`src/rtl/serial_subtractor_five_bits_pkg.sv`:
```
// Shared definitions for the bit-serial subtractor: FSM state encoding and the
// default operand width.
package serial_subtractor_five_bits_pkg;

    localparam int DEFAULT_WIDTH = 5;

    typedef enum logic [1:0] {
        IDLE = 2'd0,
        BUSY = 2'd1,
        DONE = 2'd2
    } stateT;

endpackage

```
`src/rtl/serial_subtractor_five_bits_fsub.sv`:
```
// One-bit full subtractor: d = a - b - bin, with the borrow out of this bit.
module full_subtractor_one_bit (
    input  logic a,
    input  logic b,
    input  logic bin,
    output logic d,
    output logic bout
);

    assign d    = a ^ b ^ bin;
    assign bout = (~a & b) | (~(a ^ b) & bin);

endmodule

```
`src/rtl/serial_subtractor_five_bits.sv`:
```
// Bit-serial subtractor computing diff = A - B - borrowIn, LSB first, one bit
// per clock, with a start/busy/done handshake and results held until the next completion.
module serial_subtractor_five_bits
    import serial_subtractor_five_bits_pkg::*;
#(
    parameter int WIDTH = DEFAULT_WIDTH
) (
    input  logic             clk,
    input  logic             reset,
    input  logic             start,
    input  logic [WIDTH-1:0] A,
    input  logic [WIDTH-1:0] B,
    input  logic             borrowIn,
    output logic [WIDTH-1:0] diff,
    output logic             borrowOut,
    output logic             overflow,
    output logic             busy,
    output logic             done
);

    localparam int CNT_W = $clog2(WIDTH);

    stateT            state;
    stateT            nextState;
    logic [WIDTH-1:0] opA;
    logic [WIDTH-1:0] opB;
    logic [WIDTH-1:0] resSr;
    logic [WIDTH-1:0] resNext;
    logic [CNT_W-1:0] cnt;
    logic             br;
    logic             aMsb;
    logic             bMsb;
    logic             bitD;
    logic             bitBout;
    logic             accept;
    logic             lastBit;

    full_subtractor_one_bit uBit (
        .a    (opA[0]),
        .b    (opB[0]),
        .bin  (br),
        .d    (bitD),
        .bout (bitBout)
    );

    assign accept  = (state != BUSY) && start;
    assign lastBit = (state == BUSY) && (cnt == CNT_W'(WIDTH - 1));
    assign resNext = {bitD, resSr[WIDTH-1:1]};
    assign busy    = (state == BUSY);
    assign done    = (state == DONE);

    always_ff @(posedge clk or posedge reset) begin
        if (reset) begin
            state <= IDLE;
        end else begin
            state <= nextState;
        end
    end

    always_comb begin
        nextState = state;
        case (state)
            IDLE:    if (start) nextState = BUSY;
            BUSY:    if (lastBit) nextState = DONE;
            DONE:    nextState = start ? BUSY : IDLE;
            default: nextState = IDLE;
        endcase
    end

    // Operand shifting, borrow chain and result capture
    always_ff @(posedge clk or posedge reset) begin
        if (reset) begin
            opA       <= '0;
            opB       <= '0;
            resSr     <= '0;
            cnt       <= '0;
            br        <= 1'b0;
            aMsb      <= 1'b0;
            bMsb      <= 1'b0;
            diff      <= '0;
            borrowOut <= 1'b0;
            overflow  <= 1'b0;
        end else if (accept) begin
            opA  <= A;
            opB  <= B;
            br   <= borrowIn;
            cnt  <= '0;
            aMsb <= A[WIDTH-1];
            bMsb <= B[WIDTH-1];
        end else if (state == BUSY) begin
            opA   <= opA >> 1;
            opB   <= opB >> 1;
            br    <= bitBout;
            resSr <= resNext;
            cnt   <= cnt + CNT_W'(1);
            if (lastBit) begin
                diff      <= resNext;
                borrowOut <= bitBout;
                // The shifted operands no longer hold their MSBs, hence the saved copies
                overflow  <= (aMsb != bMsb) && (bitD != aMsb);
            end
        end
    end

endmodule

```
`config.mk`:
```
export PLATFORM = ihp-sg13g2
export DESIGN_NAME = serial_subtractor_five_bits
export DESIGN_NICKNAME = d
export VERILOG_FILES = /design/src/rtl/serial_subtractor_five_bits_pkg.sv /design/src/rtl/serial_subtractor_five_bits_fsub.sv /design/src/rtl/serial_subtractor_five_bits.sv
export SDC_FILE = /design/constraint.sdc
export NUM_CORES = 1
export LEC_CHECK = 0
export BUFFER_PORTS_ARGS = -buffer_cell sg13g2_buf_2
export CORE_MARGIN = 20
export CORE_UTILIZATION = 49
export DETAILED_ROUTE_END_ITERATION = 10
export PLACE_DENSITY = 0.72
export SLEW_MARGIN = 5
export SYNTH_ARGS = -nofsm -noshare
export SYNTH_HDL_FRONTEND = slang
export SYNTH_HIERARCHICAL = 1
export SYNTH_SLANG_ARGS = --single-unit
```
`constraint.sdc`:
```
create_clock -name clk -period 1.2 [get_ports clk]
set_clock_uncertainty 0.2 [all_clocks]
set_input_delay 0.24 -clock clk [delete_from_list [all_inputs] [get_ports clk]]
set_output_delay 0.24 -clock clk [all_outputs]
set_load 0.02 [all_outputs]
```
# Word-level counts from Yosys, hierarchy flattened
# Index checks and enable logic that the tools add are counted.
[op_classes]
addsub = 1
n_eq_ne = 8
mux = 12
bitwise = 8
n_reduce_logical = 8
[op_table]
columns = ["op", "n"]
rows = [
  ["2-to-1 mux 5 bit", 4],
  ["2-to-1 mux 3 bit", 2],
  ["case mux 2 bit (3 select lines)", 1],
  ["2-to-1 mux 2 bit", 2],
  ["!= test 2 x 1 -> 1 bit, second input constant", 2],
  ["AND reduction 2 bit", 2],
  ["adder 3 x 1 -> 3 bit, second input constant", 1],
  ["equality test 3 bit, second input constant", 1],
  ["logical AND 1 bit", 3],
  ["2-to-1 mux 1 bit", 3],
  ["inverter 1 bit", 3],
  ["AND reduction 3 bit", 1],
  ["AND 1 bit", 2],
  ["equality test 2 x 1 -> 1 bit, second input constant", 1],
  ["equality test 2 bit, second input constant", 1],
  ["logical NOT 2 bit", 1],
  ["!= test 1 bit", 2],
  ["!= test 2 bit, second input constant", 1],
  ["nonzero test 2 bit", 1],
  ["XOR 1 bit", 2],
  ["bitwise OR 1 bit", 1],
]
[totals]
register_bits = 30
inputBits = 14

# Logic depth before layout (Yosys ltp)
# Gate-level depths: netlist (run 1).
[depth]
ltp_word = 6
ltp_mapped = 6
ltp_nobuf = 5

# By module
# The synthesis (run 1) kept the hierarchy.
[modules_own_cells]
columns = ["module", "n_inst", "cells_each", "area_each_um2"]
rows = [
  ["serial_subtractor_five_bits", 1, 113, 2307.9],
  ["full_subtractor_one_bit", 1, 5, 52.6],
]

# Worst setup path before layout (run 1)
# No wires, ideal clock.
[synth_path]
path_type = "register to register"
start = "register state[1]"
end = "register diff[4]"
setup_time_ns = 0.122
arrival_time_ns = 0.815
setup_slack_ns = 0.063
stages_incl_launch_ff = 4
n_path_buf = 0
period_less_slack_ns = 1.137
path_cell_list = "dfrbpq_1 > nand2b_2 > nor4_2 > mux2_1"
[synth_via]
elab_chain_len = 4
word_cells_on_any_way = 6
[synth_rtl]
columns = ["item", "line", "source"]
rows = [
  ["start: declaration", "serial_subtractor_five_bits.sv:23", "stateT state;"],
  ["start signal: assignment", "serial_subtractor_five_bits.sv:56", "state <= nextState;"],
  ["!= test 2 x 1 -> 1 bit", "serial_subtractor_five_bits.sv:46", "assign accept = (state != BUSY) && start;"],
  ["logical AND 1 bit", "serial_subtractor_five_bits.sv:46", ""],
  ["inverter 1 bit (no line)", "-", ""],
  ["AND reduction 3 bit (no line) *", "-", ""],
  ["end signal: assignment", "serial_subtractor_five_bits.sv:97", "diff <= resNext;"],
  ["end: declaration", "serial_subtractor_five_bits.sv:14", "output logic [WIDTH-1:0] diff,"],
]
# Every way passes the cells marked *; elsewhere a longest branch is shown, timed or not.
# A chain may end at the register's enable or synchronous reset.

# Final worst setup path (run 1)
[layout_path]
start = "register state[1]"
end = "output port busy"
[layout_via]
elab_chain_len = 1
[layout_rtl]
columns = ["item", "line", "source"]
rows = [
  ["equality test 2 x 1 -> 1 bit", "serial_subtractor_five_bits.sv:49", "assign busy = (state == BUSY);"],
  ["end: declaration", "serial_subtractor_five_bits.sv:17", "output logic busy,"],
]
# No other way between the ends.

==> flow_summary_export.csv, run 1 <==
group,metric,value,unit
critical_path,criticalPathCategory,"register to output port",
synthesis,synth.distinct_cells,18,
sta,finalMaxSlewViolations,0,
critical_path,reg2regPathDepth,5,
synthesis,ys_top_cells_by_area,"dfrbpq_1, mux2_1, o21ai_1",
clock_network,cts.sinks,29,
clock_network,cts_tree,"done",
layout,antenna_cells,0,
min_path,min_from,"start",
critical_path,cp.required,760,ps
flow_run,maxCapViolations,0,
synthesis,synth_top_area_cell,"dfrbpq_1",
global_routing,grt_use_total,4.77,%
floorplanning,die-area,0.0120,mm²
place,hpwl,2.79,mm
layout,area_growth,19.1,%
route,wl,3.69,mm
sta,max_slew_margin,90.5,%
place,dp_cells,148,
pwr,vdd_ir_drop_max,9640,µV
global_routing,antenna_found_initial,0,
floorplanning,die_y,109,µm
synthesis,avgSynthCellArea,20.0,µm²
route,firstDrtPassIters,4,
route,viasPerCell,5.60,
sta,drv_fanout,0,
synthesis,ys_ff_latch,29,
sta,finalSetupViolations,0,
clock_network,clk_path_buf_depth,2,
floorplanning,start_util,53.1,%
floorplanning,die_x,109,µm
synthesis,synth_top_area_share,60.2,%
place,io_buffers,22,
route,final_antenna_net_count,0,
critical_path,crit_path_end_kind,"output port",
route,wl_metal2,1.94,mm
route,routed-wl-metal3,1.71,mm
synthesis,ys_seq_area_share,60.2,%
critical_path,startpoint,"state[1]",
pwr,powerDensity,1240,mW/mm²
global_routing,grt_pass1_vias,1011,
synthesis,syn_nets,132,
floorplanning,core,0.00444,mm²
synthesis,yosysWarnings,4,
sta,worstMarginPinSlew,237,ps
route,drc,0,
global_routing,grt_first_pass_wirelength,6.17,mm
route,wl_metal4,42,µm
sta,period_share,96.3,%
place,gp_congestion,0.504,
floorplanning,pin_count,23,
sta,fmax,865,MHz
critical_path,crit-reg2reg-launch,"state[1]",
global_routing,grt_overflow,0,
clock_network,clkLatencyLatePin,220,ps
clock_network,root_buffer,"buf_2",
sta,finalCriticalPeriod,1160,ps
clock_network,h-tree-depth,3,
route,routed-via-count,930,
layout,drive_above_1_share,21.7,%
synthesis,syn_inst,118,
layout,nNetsFinal,179,
synthesis,syn_area,0.00236,mm²
clock_network,numCtsBuffers,9,
floorplanning,n_tap_cell,0,
global_routing,grt_start_max_net_pins,9,
route,drtIter0Drc,26,
critical_path,path_max_fanout,5,
pwr,p_leak,118,nW
sta,finalSetupTns,0,ps
floorplanning,row_count,17,
critical_path,worstSetupStartpointType,"register",
clock_network,clkSlewWorstSetupHoldPaths,50,ps
min_path,whs_path_depth,3,
layout,fill_cells,226,
sta,hold_viol,0,
critical_path,arrival,720,ps
min_path,hold_path_class,"input pin to register",
layout,stdcell_count,166,
run_status,status,"complete, no violations",
route,wl_per_cell,22.2,µm
## path summary, 6_finish.rpt
kind,to,slack [ps]
min in group asynchronous,state[1],120
hold / removal,state[0],30
setup reg to reg,overflow,50
max in group asynchronous,opB[1],380
hold reg to reg,opB[0],90
setup / recovery,busy,40
## stage by stage
| step | cell area [µm²] | hold slack, ps | utilization (%) | worst slack, ps | total power [W] |
|---|---|---|---|---|---|
| 2_1_floorplan | 2360 | 60.5 | - | 51.6 | 0.00277 |
| 3_3_place_gp | 2610 | 70.6 | 58.9 | 88.0 | 0.00302 |
| 3_5_place_dp | 2610 | 76.9 | 58.9 | 46.6 | 0.00307 |
| 4_1_cts | 2780 | 18.8 | 62.6 | 3.06 | 0.00350 |
| 5_1_grt | 2810 | 7.83 | 63.3 | -0.440 | 0.00370 |
| 6_report | 2810 | 29.3 | 63.3 | 44.0 | 0.00349 |
## sequential cells by signal, indices dropped and copies added, names as in the netlist
name / count
aMsb: 1
bMsb: 1
borrowOut: 1
br: 1
cnt: 3
diff: 5
opA: 5
opB: 5
overflow: 1
resSr: 4
state: 2
## synthesized netlist by cell type
cell type / number
inv_1: 3
a21oi_1: 13
buf_1: 3
nand2_1: 13
nor2_1: 1
and2_1: 1
o21ai_1: 14
nor3_1: 1
nand2b_2: 1
nor2b_1: 10
buf_2: 4
nor4_2: 1
nand3b_1: 2
dfrbpq_1: 29
xnor2_1: 2
nand4_1: 1
nand2b_1: 4
mux2_1: 15
## area by class of cell
cell class	instances	area [µm²]	area share, %
flip-flops and latches	29	1420	50.5
clock inverters	3	16.3	0.581
multi-input cells	79	865	30.8
repair buffers	43	408	14.5
clock buffers	9	81.6	2.91
inverters	3	18.1	0.646
## what timing repair did
item                                   CTS  global route
setup endpoints to repair                1             7
setup buffers                            1             3
endpoints found under the hold margin    2             0
hold buffers                             2             0
gates resized for setup                  3             2
pin swaps                                0             0
## routing by layer
metal	vias up	global-route usage, %	part of all wire [%]
Metal1	516	-	-
Metal2	404	12.0	53
Metal3	10	7.68	46
Metal4	0	0	1.1
Metal5	-	0	0
## kinds of logic after synthesis
kind of cell	after synthesis	synth area share (%)
AO/OA/AOI/OAI	27	10.4
XOR/XNOR	2	1.23
buffers and inverters	10	3.15
flip-flops	29	60.2
multiplexers	15	11.5
AND/OR/NAND/NOR	35	13.5
## critical path: stages (launching register included)
cell and delay (ps):
dfrbpq_1 180, nand2b_2 110, inv_2 50, buf_8 80
buf_8 70
## placed cells by master, fill, tap and decap left out
master and count:
and2_1 1, nand2b_1 4, nand3b_1 2, xnor2_1 2
buf_8 2, a21oi_1 13, nor3_1 1, nand2_1 13
nor2_1 1, buf_4 1, buf_2 30, inv_1 5
inv_2 1, buf_1 17, nand2b_2 1, dlygate4sd3_1 2
nor4_2 1, dfrbpq_1 29, nor2b_1 10, nand4_1 1
mux2_1 15, o21ai_1 14
## power by group
part / total, W / internal (W) / switching, W
sequential: 0.00207 / 0.00189 / 0.000181
clock: 0.000362 / 0.000154 / 0.000208
combinational: 0.00106 / 0.000594 / 0.000469
Note: power is estimated with default switching activity, not from simulation.
==> run 2: changes to the inputs <==
--- a/config.mk
+++ b/config.mk
@@ -10,6 +10,7 @@
 export CORE_UTILIZATION = 49
 export DETAILED_ROUTE_END_ITERATION = 10
 export PLACE_DENSITY = 0.72
+export REMOVE_ABC_BUFFERS = 1
 export SLEW_MARGIN = 5
 export SYNTH_ARGS = -nofsm -noshare
 export SYNTH_HDL_FRONTEND = slang
==> run 2 against run 1 <==
Against the previous run: utilization up 3.0 points; via count rose by 1.5%; power up 4.5%; register-to-register slack about the same; maximum frequency decreased by 1.2%; clock-buffer cell count unchanged; worst hold slack lost 7.6 ps; critical path depth stayed put; routed wire length rose by 1.2%; sequential share of layout area is 2.3 points lower; die area stayed put.
==> flow_summary_export.csv, run 2 (synthesized netlist as in run 1, its figures left out) <==
group,metric,value,unit
place,hpwl,2.73,mm
sta,finalSetupViolations,0,
sta,finalCriticalPeriod,1170,ps
layout,drive_above_1_share,24.1,%
floorplanning,die_x,109,µm
pwr,clockPowerShare,10.2,%
route,wl_metal2,2.04,mm
critical_path,worstSetupStartpointType,"register",
clock_network,clk_path_buf_depth,2,
clock_network,cts.sinks,29,
floorplanning,row_count,17,
route,firstDrtPassIters,4,
pwr,p_comb_share,33.6,%
floorplanning,die-area,0.0120,mm²
route,viasPerCell,5.55,
sta,fmax,855,MHz
sta,grt_setup_unrepaired,"yes",
route,final_antenna_net_count,0,
global_routing,antenna_found_initial,0,
critical_path,arrival,730,ps
pwr,powerDensity,1240,mW/mm²
sta,hold_ws,21.6,ps
layout,antenna_cells,0,
critical_path,crit-reg2reg-launch,"state[1]",
sta,finalSetupTns,0,ps
clock_network,cts_tree,"done",
pwr,p_seq_share,56.3,%
route,wl_metal4,23,µm
pwr,p_leak,113,nW
critical_path,crit_slowest_cell,"dfrbpq_1",
critical_path,startpoint,"state[1]",
pwr,p_int,0.00275,W
critical_path,critPathMostFrequentCell,"buf_16",
layout,area_growth,24.8,%
sta,drv_fanout,0,
layout,layout_common_cells,"buf_2, dfrbpq_1, mux2_1, buf_1, o21ai_1",
pwr,switching_power,0.000895,W
critical_path,criticalPathCategory,"register to output port",
critical_path,path_max_fanout,5,
floorplanning,n_tap_cell,0,
layout,nNetsFinal,183,
floorplanning,pin_count,23,
pwr,p_sw_share,24.5,%
sta,layout_setup_ws,30.4,ps
min_path,hold_path_class,"input pin to register",
global_routing,grt_pass1_vias,1003,
place,pre_cts_ws,82.4,ps
critical_path,endpoint,"busy",
pwr,vdd_ir_drop_max,10200,µV
pwr,power,0.00365,W
sta,hold_viol,0,
critical_path,critPathMaxStageDelay,190,ps
sta,worstMarginPinSlew,177,ps
global_routing,grt_overflow,0,
sta,period_share,97.5,%
critical_path,r2r-end,"diff[0]",
clock_network,clkLatencyLatePin,230,ps
floorplanning,die_y,109,µm
place,io_buffers,22,
global_routing,grt_start_max_net_pins,9,
route,drc,0,
place,gp_congestion,0.502,
route,routed-wl-metal3,1.67,mm
floorplanning,core,0.00444,mm²
critical_path,cp.required,760,ps
global_routing,grt_first_pass_wirelength,5.90,mm
route,drtIter0Drc,16,
critical_path,reg2reg_slack,50,ps
clock_network,clkSlewWorstSetupHoldPaths,50,ps
clock_network,numCtsBuffers,9,
route,wl_per_cell,22.0,µm
global_routing,grt_use_total,4.52,%
floorplanning,start_util,53.1,%
critical_path,crit_chain,"nand2b_2 -> inv_4 -> buf_16 -> buf_16",
critical_path,crit_path_end_kind,"output port",
layout,final_util,66.3,%
critical_path,reg2regPathDepth,5,
clock_network,h-tree-depth,3,
sta,max_slew_margin,92.9,%
clock_network,root_buffer,"buf_2",
route,wl,3.73,mm
layout,final_common_cell,"buf_2",
flow_run,maxCapViolations,0,
run_status,status,"complete, no violations",
layout,reg.largest.list,"diff: 5 flops, opA: 5 flops, opB: 5 flops",
sta,finalMaxSlewViolations,0,
route,routed-via-count,944,
-- run 2: through the flow --
stage	std cells	instance area, µm²
3_3_place_gp	149	2660
6_report	170	2940
3_5_place_dp	149	2660
4_1_cts	164	2830
2_1_floorplan	111	2300
5_1_grt	170	2940
-- run 2: critical path, delay by kind of cell (launching register included) --
kind | cells | cell delay (ps)
buffers and inverters | 3 | 180
flip-flops | 1 | 190
AND/OR/NAND/NOR | 1 | 120
-- run 2: per-layer routing --
metal   vias up  GRT usage, %  share of wire, %
Metal2      408          11.2                55
Metal1      528             -                 -
Metal5        -             0                 0
Metal4        0             0              0.62
Metal3        8          7.39                45
-- run 2: layout make-up --
class	instances	area [µm²]
clock inverters	3	16.3
flip-flops and latches	29	1420
multi-input cells	79	865
clock buffers	9	81.6
fillers	218	1500
inverters	3	21.8
repair buffers	47	539
-- run 2: worst min path at each step --
stage | startpoint | slack (ps) | cells after the start | to
5_1_grt | A[3] | 1 | 3 | opA[3]
2_1_floorplan | opA[1] | 60 | 2 | opA[0]
3_3_place_gp | cnt[0] | 60 | 1 | state[1]
3_5_place_dp | cnt[0] | 60 | 1 | state[1]
4_1_cts | A[0] | 20 | 3 | opA[0]
6_report | B[0] | 20 | 3 | opB[0]
-- run 2: power by group through the flow --
| stage | clock (W) | sequential, W | combinational [W] |
|---|---|---|---|
| after floorplan | 0 | 0.00210 | 0.000634 |
| after global placement | 0 | 0.00206 | 0.000981 |
| after detailed placement | 0 | 0.00208 | 0.00100 |
| after CTS | 0.000379 | 0.00206 | 0.00109 |
| after global routing | 0.000424 | 0.00209 | 0.00134 |
| final | 0.000370 | 0.00205 | 0.00123 |
-- run 2: repair_timing --
action | CTS | global route
setup buffers | 1 | 5
hold buffers | 2 | 1
hold endpoints to repair | 2 | 1
pin swaps | 0 | 1
resized for setup | 5 | 4
setup endpoints to repair | 1 | 8
